===== src/rtl/rr_mux_reg_pkg.sv =====
// Shared definitions for the arbitrated registered mux: select-width helper and arbitration modes.
package mux_pkg;

  typedef enum logic {
    RR_FIXED = 1'b0,
    RR_ROUND = 1'b1
  } rr_mode_e;

  // A single channel still needs one bit so index ports never collapse to zero width.
  function automatic int sel_width(input int channels);
    return (channels > 1) ? $clog2(channels) : 1;
  endfunction

endpackage


===== src/rtl/rr_mux_reg_if.sv =====
// Producer/consumer bundle for rr_mux_reg: per-channel valid/ready inputs, one registered output.
interface rr_mux_reg_if
  import mux_pkg::*;
#(
  parameter int CHANNELS = 2,
  parameter int WIDTH    = 1
);
  localparam int ADDR_SIZE = sel_width(CHANNELS);

  logic [WIDTH*CHANNELS-1:0] in_data;
  logic [CHANNELS-1:0]       in_valid;
  logic [CHANNELS-1:0]       in_ready;
  logic                      enable;
  logic [WIDTH-1:0]          out_data;
  logic [ADDR_SIZE-1:0]      out_sel;
  logic                      out_valid;
  logic                      out_ready;

  modport master (
    output in_data, in_valid, enable, out_ready,
    input  in_ready, out_data, out_sel, out_valid
  );

  modport slave (
    input  in_data, in_valid, enable, out_ready,
    output in_ready, out_data, out_sel, out_valid
  );

endinterface


===== src/rtl/rr_mux_reg_arbiter.sv =====
// Combinational arbiter: request vector plus search pointer -> one-hot grant and its index.
module rr_arbiter
  import mux_pkg::*;
#(
  parameter int CHANNELS = 2,
  parameter int RR_MODE  = 1
) (
  input  logic [CHANNELS-1:0]            req,
  input  logic [sel_width(CHANNELS)-1:0] ptr,
  output logic [CHANNELS-1:0]            grant,
  output logic [sel_width(CHANNELS)-1:0] idx
);
  localparam int          ADDR_SIZE = sel_width(CHANNELS);
  localparam int unsigned NCH       = CHANNELS;

  int unsigned cand;
  logic        found;

  // Walk channels in priority order; round-robin starts at ptr and wraps, fixed starts at 0.
  always_comb begin
    grant = '0;
    idx   = '0;
    found = 1'b0;
    cand  = 0;
    for (int unsigned i = 0; i < NCH; i++) begin
      if (RR_MODE == int'(RR_ROUND)) begin
        cand = (32'(ptr) + i) % NCH;
      end else begin
        cand = i;
      end
      if (!found && req[cand]) begin
        grant[cand] = 1'b1;
        idx         = ADDR_SIZE'(cand);
        found       = 1'b1;
      end
    end
  end

endmodule


===== src/rtl/rr_mux_reg.sv =====
// Registered N:1 mux with valid/ready flow control and fixed-priority or round-robin arbitration.
module rr_mux_reg
  import mux_pkg::*;
#(
  parameter int CHANNELS = 2,
  parameter int WIDTH    = 1,
  parameter int RR_MODE  = 1
) (
  input  logic         clk,
  input  logic         rst,
  rr_mux_reg_if.slave  bus
);
  localparam int ADDR_SIZE = sel_width(CHANNELS);

  logic [CHANNELS-1:0]  req;
  logic [CHANNELS-1:0]  grant;
  logic [ADDR_SIZE-1:0] grant_idx;
  logic [ADDR_SIZE-1:0] rr_ptr;
  logic [WIDTH-1:0]     sel_data;
  logic                 load;

  logic [WIDTH-1:0]     out_data_q;
  logic [ADDR_SIZE-1:0] out_sel_q;
  logic                 out_valid_q;

  assign req  = bus.in_valid & {CHANNELS{bus.enable}};
  assign load = bus.enable & (|bus.in_valid) & (~out_valid_q | bus.out_ready);

  rr_arbiter #(
    .CHANNELS (CHANNELS),
    .RR_MODE  (RR_MODE)
  ) u_arb (
    .req   (req),
    .ptr   (rr_ptr),
    .grant (grant),
    .idx   (grant_idx)
  );

  always_comb begin
    sel_data = '0;
    for (int unsigned i = 0; i < CHANNELS; i++) begin
      sel_data = sel_data | (bus.in_data[WIDTH*i +: WIDTH] & {WIDTH{grant[i]}});
    end
  end

  assign bus.in_ready  = (load && !rst) ? grant : '0;
  assign bus.out_data  = out_data_q;
  assign bus.out_sel   = out_sel_q;
  assign bus.out_valid = out_valid_q;

  always_ff @(posedge clk) begin
    if (rst) begin
      out_valid_q <= 1'b0;
      out_data_q  <= '0;
      out_sel_q   <= '0;
      rr_ptr      <= '0;
    end else if (load) begin
      out_valid_q <= 1'b1;
      out_data_q  <= sel_data;
      out_sel_q   <= grant_idx;
      if (RR_MODE == int'(RR_ROUND)) begin
        rr_ptr <= (grant_idx == ADDR_SIZE'(CHANNELS - 1)) ? '0 : grant_idx + ADDR_SIZE'(1);
      end
    end else if (bus.out_ready) begin
      out_valid_q <= 1'b0;
    end
  end

endmodule


===== src/flat_wrapper.sv =====
// flat-port wrapper written by rule: the top's interface ports become plain ports
module rr_mux_reg_flat import mux_pkg::*;
#(
  parameter int CHANNELS = 2,
  parameter int WIDTH    = 1,
  parameter int RR_MODE  = 1
)
  (clk, rst, bus_in_data, bus_in_valid, bus_enable, bus_out_ready, bus_in_ready, bus_out_data, bus_out_sel, bus_out_valid);
  rr_mux_reg_if #(.CHANNELS(CHANNELS), .WIDTH(WIDTH)) bus_i ();
  input  logic clk;
  input  logic rst;
  input wire logic [$bits(bus_i.in_data)-1:0] bus_in_data;
  input wire logic [$bits(bus_i.in_valid)-1:0] bus_in_valid;
  input wire logic [$bits(bus_i.enable)-1:0] bus_enable;
  input wire logic [$bits(bus_i.out_ready)-1:0] bus_out_ready;
  output wire logic [$bits(bus_i.in_ready)-1:0] bus_in_ready;
  output wire logic [$bits(bus_i.out_data)-1:0] bus_out_data;
  output wire logic [$bits(bus_i.out_sel)-1:0] bus_out_sel;
  output wire logic [$bits(bus_i.out_valid)-1:0] bus_out_valid;
  assign bus_i.in_data = bus_in_data;
  assign bus_i.in_valid = bus_in_valid;
  assign bus_i.enable = bus_enable;
  assign bus_i.out_ready = bus_out_ready;
  assign bus_in_ready = bus_i.in_ready;
  assign bus_out_data = bus_i.out_data;
  assign bus_out_sel = bus_i.out_sel;
  assign bus_out_valid = bus_i.out_valid;
  rr_mux_reg #(.CHANNELS(CHANNELS), .WIDTH(WIDTH), .RR_MODE(RR_MODE)) u_core (.clk(clk), .rst(rst), .bus(bus_i));
endmodule

===== config.mk =====
export PLATFORM = asap7
export DESIGN_NAME = rr_mux_reg_flat
export DESIGN_NICKNAME = d
export VERILOG_FILES = /design/src/rtl/rr_mux_reg_pkg.sv /design/src/rtl/rr_mux_reg_if.sv /design/src/rtl/rr_mux_reg_arbiter.sv /design/src/rtl/rr_mux_reg.sv /design/src/flat_wrapper.sv
export SDC_FILE = /design/constraint.sdc
export NUM_CORES = 1
export LEC_CHECK = 0
export ABC_AREA = 1
export BUFFER_PORTS_ARGS = -buffer_cell BUFx2_ASAP7_75t_R
export CORE_AREA = 1 1 5.1 5.3
export CORNER = BC
export CTS_CLUSTER_DIAMETER = 40
export DETAILED_ROUTE_END_ITERATION = 6
export DIE_AREA = 0 0 6.1 6.3
export REMOVE_ABC_BUFFERS = 1
export SLEW_MARGIN = 25
export SYNTH_ARGS = -nofsm -noshare
export SYNTH_HDL_FRONTEND = slang
export SYNTH_SLANG_ARGS = --single-unit

===== constraint.sdc =====
# times in ps, capacitances in fF
create_clock -name clk -period 130 [get_ports clk]
set_input_delay 6.5 -clock clk [delete_from_list [all_inputs] [get_ports clk]]
set_output_delay 6.5 -clock clk [all_outputs]
set_load 3 [all_outputs]

==> metrics.md, run 1 <==
| Metric | Value |
|---|---|
| Seq/Total Area, Yosys | 27.30% |
| Startpoint Class | flop |
| # Max-Cap Violations | 0 |
| Syn. warnings | 1 |
| FF/Latch Area | 1.166 µm² |
| Die footprint | 38.43 µm² |
| Area grow syn2layout | 60.41% |
| CTS Root Cell | BUFx2 |
| Place WS | 11.07 ps |
| Largest net degree at the start of global routing | 5 |
| Mean post-synth cell area | 0.1256 µm² |
| Cells along the critical path | NAND2x1, NAND3x2, NOR2x1, BUFx3 |
| Crit-path leading delay family | flip-flops |
| Worst Hold Class | in2reg |
| Final core utilization | 41.78% |
| Detail Route Antenna Nets | 0 |
| CP max stage delay | 44 ps |
| First-pass GRT wire length | 142 µm |
| Setup TNS | -9.988 ps |
| Crit Path Class | reg2out |
| Share of cells above drive strength 1 | 57.14% |
| Bufs and invs on worst path | 1 |
| Max clock buf depth | 2 |
| Initial DRC count | 4 |
| Final setup viols | 2 |
| Initial core utilization | 26.05% |
| TritonRoute pass-1 iters | 2 |
| Clock slew at reported path FFs | 8 ps |
| Fmax | 7399 MHz |
| Vias in the first global route | 397 |
| Status | finished with violations |
| Reg2Reg Setup Slack | 6 ps |
| Height of the die | 6.300 µm |
| Final WL | 76 µm |
| H-Tree Depth | 1 |
| Slew HR | 91.13% |
| Worst-skew pair later-pin latency | 25 ps |
| Synthesized flop and latch total | 4 |
| Max-slew violations | 0 |
| Placer Congestion | 0.4573 |
| Leak | 3.999 nW |
| Commonest non-fill, non-tap cell in the layout | BUFx2 |
| Port buffer count | 12 |
| Commonest non-fill, non-tap cells in the layout | 15 x BUFx2, 7 x BUFx3, 6 x INVx1 |
| Num CTS Buffers | 3 |
| # diodes | 0 |
| Core outline area | 16.40 µm² |
| Clock Skew | 0.6990 ps |
| CP endpoint kind | output pin |
| Synth unique cells | 16 |
| Period utilisation layout | 104.0% |
| Congestion Overflow GR | 0 |
| Failing checks | negative setup slack |
| Multi-input logic area | 2.697 µm² |
| Unrepaired setup endpoints after global routing | yes |
| Max rail drop VDD | 2.873 mV |
| Fin crit period | 135.2 ps |
| Post-Synthesis Cells | 34 |
| Routed vias/inst | 3.802 |
| CTS Sinks | 4 |
| Die X | 6.100 µm |
| PD cells | 22650 nW/µm² |
| FILL cells | 105 |
| Worst-margin pin slew | 28.38 ps |
| Vias | 327 |
| Final net count | 66 |
| # IOs | 13 |
| Critical path required time | 124 ps |
| DP HPWL | 63.70 µm |
| Hold Violations, Final | 0 |
| Hold Startpoint | rst |
| CP max FO | 3 |
| Crit path max-delay cell type | DFFHQNx1 |
| All-Layer GR Usage | 3.079% |
| Avg WL per Cell | 0.8837 µm |
| CTS tree | built |
| Placement Rows | 15 |
| Setup WS post-layout | -5.156 ps |
| Reg2reg start | u_core.bus.out_valid$_SDFFE_PP0P_ |
| Netlist Area Pre-Place | 4.272 µm² |
| Critical Path AT | 129 ps |
| Crit path from | u_core.rr_ptr$_SDFFE_PP0P_ |
| Drt drc | 0 |
## final timing paths
path                                                          to  depth (start not counted)
worst min register to register  u_core.bus.out_data$_SDFFE_PP0P_                          3
worst max register to register        u_core.rr_ptr$_SDFFE_PP0P_                          6
worst max-delay path                             bus_in_ready[1]                          4
worst min-delay path             u_core.bus.out_sel$_SDFFE_PP0P_                          3
## worst reg2reg max path: cells and delay by family, from the launching register on
kind / cells / stage delay (ps)
flops: 1 / 43
simple gates: 4 / 48
buf+inv: 2 / 25
## layout make-up
type	count	area share, %
multi-input combinational	22	39.36
timing repair buffer	19	21.70
sequential	4	17.02
tap	30	12.77
inverter	8	5.957
clock buffer	3	3.191
## kinds of logic after synthesis
family	count (synthesis)	synth area share [%]
DFF	4	27.30
and+or+nand+nor	17	49.83
AOI/OAI and AO/OA	5	13.31
buffers and inverters	8	9.556
## Yosys cell counts
master	count	share of area, %
NAND3x1	1	3.8
AND2x4	1	3.4
AND3x1	1	2.0
INVx1	6	6.1
AOI21x1	2	5.5
DFFHQNx1	4	27
AND2x2	1	2.0
NAND2x1	4	8.2
OAI21x1	2	5.5
INVx2	1	1.4
INVx4	1	2.0
NOR3x1	1	3.8
NAND3x2	1	6.8
OA21x2	1	2.4
NOR2x1	3	6.1
NOR2x2	4	14
## registers in the layout (all words and copies together), names as in the netlist
signal / cells
u_core.bus.out_data: 1
u_core.bus.out_sel: 1
u_core.bus.out_valid: 1
u_core.rr_ptr: 1
## layer usage
metal  GRT usage (%)  wire (µm)
M7                 0          0
M6                 0          0
M5             3.482         10
M4             1.835          8
M3             4.963         34
M2             5.236         23
## timing repair
item,4_1_cts,5_1_grt
hold buffers,2,0
setup endpoints to repair,2,2
pin swaps,5,4
setup buffers,3,2
gates resized for setup,2,0
hold endpoints to repair,2,0
## metrics by stage
step                      power (mW)  hold WS (ps)  instances  cell area [µm²]
final                         0.1552         1.456         86            6.853
after global routing          0.1608         1.334         86            6.853
after CTS                     0.1540         1.034         84            6.678
after detailed placement     0.09814         16.99         76            6.022
after global placement       0.09800         16.79         76            6.022
after floorplan              0.08564         1.234         34            4.272
## report_power, final
group | total (mW) | leakage, nW | internal, mW | switching (mW)
Clock | 0.0505 | 0.130 | 0.0304 | 0.0201
Sequential | 0.0536 | 0.647 | 0.0512 | 0.00241
Combinational | 0.0511 | 3.22 | 0.0241 | 0.0270
Note: power is estimated with default switching activity, not from simulation.
==> run 2, diff against run 1 <==
--- a/config.mk
+++ b/config.mk
@@ -12,6 +12,7 @@
 export CTS_CLUSTER_DIAMETER = 40
 export DETAILED_ROUTE_END_ITERATION = 6
 export DIE_AREA = 0 0 6.1 6.3
+export GPL_TIMING_DRIVEN = 0
 export REMOVE_ABC_BUFFERS = 1
 export SLEW_MARGIN = 25
 export SYNTH_ARGS = -nofsm -noshare
==> metrics.md, run 2 (synthesis results as in run 1) <==
| Metric | Value |
|---|---|
| Unrepaired setup endpoints after global routing | yes |
| Initial DRC count | 0 (-4) |
| Leak | 3.949 nW (-1.3%) |
| CP endpoint kind | output pin |
| Fmax | 7446 MHz (+0.64%) |
| Die footprint | 38.43 µm² (unchanged) |
| Status | finished with violations |
| Fin crit period | 134.3 ps (-0.8635 ps) |
| Placer Congestion | 0.4573 (unchanged) |
| CTS Root Cell | BUFx2 |
| All-Layer GR Usage | 2.942% (-0.14 points) |
| Largest net degree at the start of global routing | 5 (unchanged) |
| Num CTS Buffers | 3 (unchanged) |
| Critical Path AT | 128 ps (about the same) |
| Port buffer count | 12 (unchanged) |
| Failing checks | negative setup slack |
| Max rail drop VDD | 4.381 mV (+52%) |
| H-Tree Depth | 1 (unchanged) |
| Hold Violations, Final | 0 (unchanged) |
| Commonest non-fill, non-tap cells in the layout | 15 x BUFx2, 6 x INVx1, 5 x BUFx3 |
| Detail Route Antenna Nets | 0 (unchanged) |
| Slew HR | 89.60% (-1.5 points) |
| Period utilisation layout | 103.3% (-0.66 points) |
| Die X | 6.100 µm (unchanged) |
| Share of cells above drive strength 1 | 56.36% (-0.78 points) |
| Critical path required time | 124 ps (about the same) |
| PD cells | 22430 nW/µm² (-0.96%) |
| Initial core utilization | 26.05% (unchanged) |
| Vias in the first global route | 352 (-11%) |
| Final setup viols | 2 (unchanged) |
| Total chip power | 0.1524 mW (-1.8%) |
| Avg WL per Cell | 0.8471 µm (-4.1%) |
| Startpoint Class | flop |
| Drt drc | 0 (unchanged) |
| CTS tree | built |
| Post-route cell area | 6.794 µm² (-0.85%) |
| # diodes | 0 (unchanged) |
| Height of the die | 6.300 µm (unchanged) |
| TritonRoute pass-1 iters | 1 (-1) |
| CP max FO | 3 (unchanged) |
| Worst-skew pair later-pin latency | 25 ps (about the same) |
| # IOs | 13 (unchanged) |
| Routed vias/inst | 3.965 (+4.3%) |
| DP HPWL | 61.50 µm (-3.5%) |
| Final WL | 72 µm (-5.3%) |
| Worst-margin pin slew | 33.27 ps (+4.885 ps) |
| Area grow syn2layout | 59.04% |
| Clock Skew | 0.8087 ps (+0.1097 ps) |
| CTS Sinks | 4 (unchanged) |
| Final net count | 65 (-1.5%) |
| Setup WS post-layout | -4.293 ps (+0.8635 ps) |
| Placement Rows | 15 (unchanged) |
| # Max-Cap Violations | 0 (unchanged) |
| Max clock buf depth | 2 (unchanged) |
| Placed instance area | 6.022 µm² (unchanged) |
| Vias | 337 (+3.1%) |
| Commonest non-fill, non-tap cell in the layout | BUFx2 |
| Max-slew violations | 0 (unchanged) |
| Worst Hold Class | in2reg |
| Clock slew at reported path FFs | 7 ps (about the same) |
| First-pass GRT wire length | 129 µm (-9.2%) |
| Congestion Overflow GR | 0 (unchanged) |
| Core outline area | 16.40 µm² (unchanged) |
| Crit Path Class | reg2out |
## run 2: cell types whose count changed in the layout (fill, tap and decap cells not counted), sizes merged
cell,before,now
BUF,22,21
## run 2: layer usage
| metal | vias to the layer above | routed length [µm] | GRT usage (%) | share of wire, % |
|---|---|---|---|---|
| M1 | 144 | - | - | - |
| M2 | 163 | 20 | 3.681 | 28 |
| M3 | 20 | 34 | 5.533 | 47 |
| M4 | 10 | 9 | 3.211 | 13 |
| M5 | 0 | 8 | 2.285 | 11 |
| M6 | 0 | 0 | 0 | 0 |
| M7 | - | 0 | 0 | 0 |
## run 2: worst paths after layout
path / from / to / slack, ps / depth (start not counted)
hold / removal: rst / u_core.bus.out_sel$_SDFFE_PP0P_ / 2 / 3
setup / recovery: u_core.bus.out_valid$_SDFFE_PP0P_ / bus_in_ready[0] / -4 / 4
setup reg to reg: u_core.bus.out_valid$_SDFFE_PP0P_ / u_core.rr_ptr$_SDFFE_PP0P_ / 5 / 6
hold reg to reg: u_core.bus.out_data$_SDFFE_PP0P_ / u_core.bus.out_data$_SDFFE_PP0P_ / 46 / 3
## run 2: area by class of cell
cell class | instances | area (µm²)
inverters | 8 | 0.4082
repair buffers | 18 | 1.429
flip-flops and latches | 4 | 1.166
multi-input cells | 22 | 2.697
fillers | 96 | 9.608
clock buffers | 3 | 0.2187
well taps | 30 | 0.8748
## run 2: critical path: stages, from the launching register on
cell	delay, ps
DFFHQNx1	43
NOR2x2	16
NOR2x2	10
AND3x1	18
BUFx3	15
## run 2: report_power, final
group          internal [mW]  switching, mW  total (mW)
Sequential            0.0513        0.00238      0.0537
Clock                 0.0303         0.0183      0.0487
Combinational         0.0233         0.0268      0.0501
## run 2: through the flow
step                hold WS [ps]  setup slack (ps)  util [%]  TNS, ps  cells
finish                     2.065            -4.293     41.42   -8.434     85
global route               2.377            -9.672     41.42   -18.67     85
CTS                        1.699            -7.723     40.71   -13.45     84
detailed placement         17.25             10.86     36.71        0     76
global placement           16.75             11.60     36.71        0     76
floorplan                  1.234             14.97         -        0     34
## run 2: timing repair
item	in CTS	in global routing
pin swaps	5	4
hold buffers	2	0
gates resized for setup	2	1
endpoints found under the hold margin	2	0
endpoints found under the setup margin	2	3
setup buffers	3	1
==> run 3, diff against run 2 <==
--- a/config.mk
+++ b/config.mk
@@ -14,6 +14,7 @@
 export DIE_AREA = 0 0 6.1 6.3
 export GPL_TIMING_DRIVEN = 0
 export REMOVE_ABC_BUFFERS = 1
+export SKIP_CTS_REPAIR_TIMING = 1
 export SLEW_MARGIN = 25
 export SYNTH_ARGS = -nofsm -noshare
 export SYNTH_HDL_FRONTEND = slang
==> metrics.md, run 3 (synthesis results as in run 1) <==
| Metric | Value |
|---|---|
| Failing checks | negative setup slack |
| Initial core utilization | 26.05% (unchanged) |
| Hold Violations, Final | 0 (unchanged) |
| Congestion Overflow GR | 0 (unchanged) |
| H-Tree Depth | 1 (unchanged) |
| All-Layer GR Usage | 2.673% (-0.27 points) |
| PD cells | 22490 nW/µm² (+0.25%) |
| Worst-skew pair later-pin latency | 25 ps (about the same) |
| CTS tree | built |
| Vias | 327 (-3.0%) |
| Cells along the critical path | NOR2x1, NOR2x1, AND3x1, BUFx2 |
| Fmax | 7166 MHz (-3.8%) |
| Total chip power | 0.1518 mW (-0.39%) |
| Reg2reg end | u_core.rr_ptr$_SDFFE_PP0P_ |
| Crit-path leading delay family | simple AND/OR/NAND/NOR gates |
| DP HPWL | 61.50 µm (unchanged) |
| Max clock buf depth | 2 (unchanged) |
| WP depth | 4 (unchanged) |
| # IOs | 13 (unchanged) |
| Placement Rows | 15 (unchanged) |
| Worst reg2reg path depth | 6 (unchanged) |
| Initial DRC count | 1 (+1) |
| Clock Skew | 0.8947 ps (+0.08597 ps) |
| Largest net degree at the start of global routing | 5 (unchanged) |
| Reg2reg start | u_core.bus.out_valid$_SDFFE_PP0P_ |
| FILL cells | 94 (-2.1%) |
| Bufs and invs on worst path | 1 (unchanged) |
| CP max stage delay | 44 ps (+2 ps) |
| Port buffer count | 12 (unchanged) |
| Setup WS post-layout | -9.554 ps (-5.261 ps) |
| Crit path top cell by count | NOR2x1 |
| Critical Path AT | 133 ps (+5 ps) |
| Worst Hold Class | in2reg |
| Avg WL per Cell | 0.8000 µm (-5.6%) |
| Area grow syn2layout | 58.02% |
| Commonest non-fill, non-tap cell in the layout | BUFx2 |
| Status | finished with violations |
| Clock slew at reported path FFs | 7 ps (about the same) |
| Crit path from | u_core.rr_ptr$_SDFFE_PP0P_ |
| Crit path max-delay cell type | DFFHQNx1 |
| Worst-margin pin slew | 32.62 ps (-0.6513 ps) |
| Startpoint Class | flop |
| Num CTS Buffers | 3 (unchanged) |
| Drt drc | 0 (unchanged) |
| Crit Path Class | reg2out |
| CTS Root Cell | BUFx2 |
| Critical path required time | 124 ps (about the same) |
| M2 Routed Length | 20 µm (unchanged) |
| # Max-Cap Violations | 0 (unchanged) |
| Hold slack | 1.353 ps (-0.7122 ps) |
| CP max FO | 3 (unchanged) |
| CP endpoint kind | output pin |
| TritonRoute pass-1 iters | 2 (+1) |
| Leak | 3.905 nW (-1.1%) |
| First-pass GRT wire length | 116 µm (-10%) |
| Placed instance area | 6.022 µm² (unchanged) |
| Unrepaired setup endpoints after global routing | yes |
| Max rail drop VDD | 4.453 mV (+1.7%) |
| Final net count | 65 (unchanged) |
| Final setup viols | 2 (unchanged) |
| Die X | 6.100 µm (unchanged) |
| M3 WL post-DR | 30 µm (-12%) |
| Core outline area | 16.40 µm² (unchanged) |
| Final WL | 68 µm (-5.6%) |
| Share of cells above drive strength 1 | 56.36% (unchanged) |
| Commonest non-fill, non-tap cells in the layout | 16 x BUFx2, 6 x INVx1, 5 x BUFx3 |
| CTS Sinks | 4 (unchanged) |
| Fin crit period | 139.6 ps (+5.261 ps) |
| Placer Congestion | 0.4573 (unchanged) |
| Routed vias/inst | 3.847 (-3.0%) |
| Detail Route Antenna Nets | 0 (unchanged) |
| Slew HR | 89.81% (+0.20 points) |
| Max-slew violations | 0 (unchanged) |
| Post-route cell area | 6.751 µm² (-0.64%) |
| Period utilisation layout | 107.3% (+4.0 points) |
| Die footprint | 38.43 µm² (unchanged) |
| DR WL M4 | 9 µm (unchanged) |
| Crit path to | bus_in_ready[0] |
| Uppermost layer routed | M5 |
| Height of the die | 6.300 µm (unchanged) |
| Reg2Reg Setup Slack | 5 ps (about the same) |
| Vias in the first global route | 340 (-3.4%) |
| # diodes | 0 (unchanged) |
run 3: cell types whose count changed in the layout (fill, tap and decap cells not counted):
| cell | previous run | this run |
|---|---|---|
| BUFx2 | 15 | 16 |
| BUFx4f | 1 | 0 |
run 3: per-layer routing:
metal | up-vias | track usage (%)
M1 | 144 | -
M2 | 150 | 3.374
M3 | 23 | 4.557
M4 | 10 | 3.096
M5 | 0 | 2.503
M6 | 0 | 0
M7 | - | 0
run 3: worst min-delay path, stage by stage:
cell and delay [ps]:
BUFx2 10, BUFx2 14, AOI21x1 6
run 3: stage by stage:
| step | cells | setup TNS, ps | setup WS [ps] | util [%] |
|---|---|---|---|---|
| global route | 85 | -28.19 | -14.06 | 41.16 |
| CTS | 79 | -23.94 | -13.51 | 38.04 |
| finish | 85 | -18.36 | -9.554 | 41.16 |
| global placement | 76 | 0 | 11.60 | 36.71 |
| detailed placement | 76 | 0 | 10.86 | 36.71 |
| floorplan | 34 | 0 | 14.97 | - |
run 3: final cells by class:
cell class	count	area (µm²)	share of cell area, %
Sequential cell	4	1.166	17.28
Tap cell	30	0.8748	12.96
Multi-Input combinational cell	22	2.697	39.96
Timing Repair Buffer	18	1.385	20.52
Inverter	8	0.4082	6.048
Clock buffer	3	0.2187	3.240
run 3: worst min-delay path by stage:
stage                     slack (ps)  depth (start not counted)                         endpoint  startpoint
after floorplan                    1                          1  u_core.bus.out_sel$_SDFFE_PP0P_         rst
after global placement            17                          2  u_core.bus.out_sel$_SDFFE_PP0P_         rst
after detailed placement          17                          2  u_core.bus.out_sel$_SDFFE_PP0P_         rst
after CTS                        -10                          2  u_core.bus.out_sel$_SDFFE_PP0P_         rst
after global routing               2                          3  u_core.bus.out_sel$_SDFFE_PP0P_         rst
final                              1                          3  u_core.bus.out_sel$_SDFFE_PP0P_         rst
run 3: power breakdown:
group / leakage (nW) / internal, mW / switching [mW]
sequential: 0.647 / 0.0513 / 0.00254
combinational: 3.13 / 0.0226 / 0.0262
clock: 0.130 / 0.0303 / 0.0189
total: 3.91 / 0.104 / 0.0476
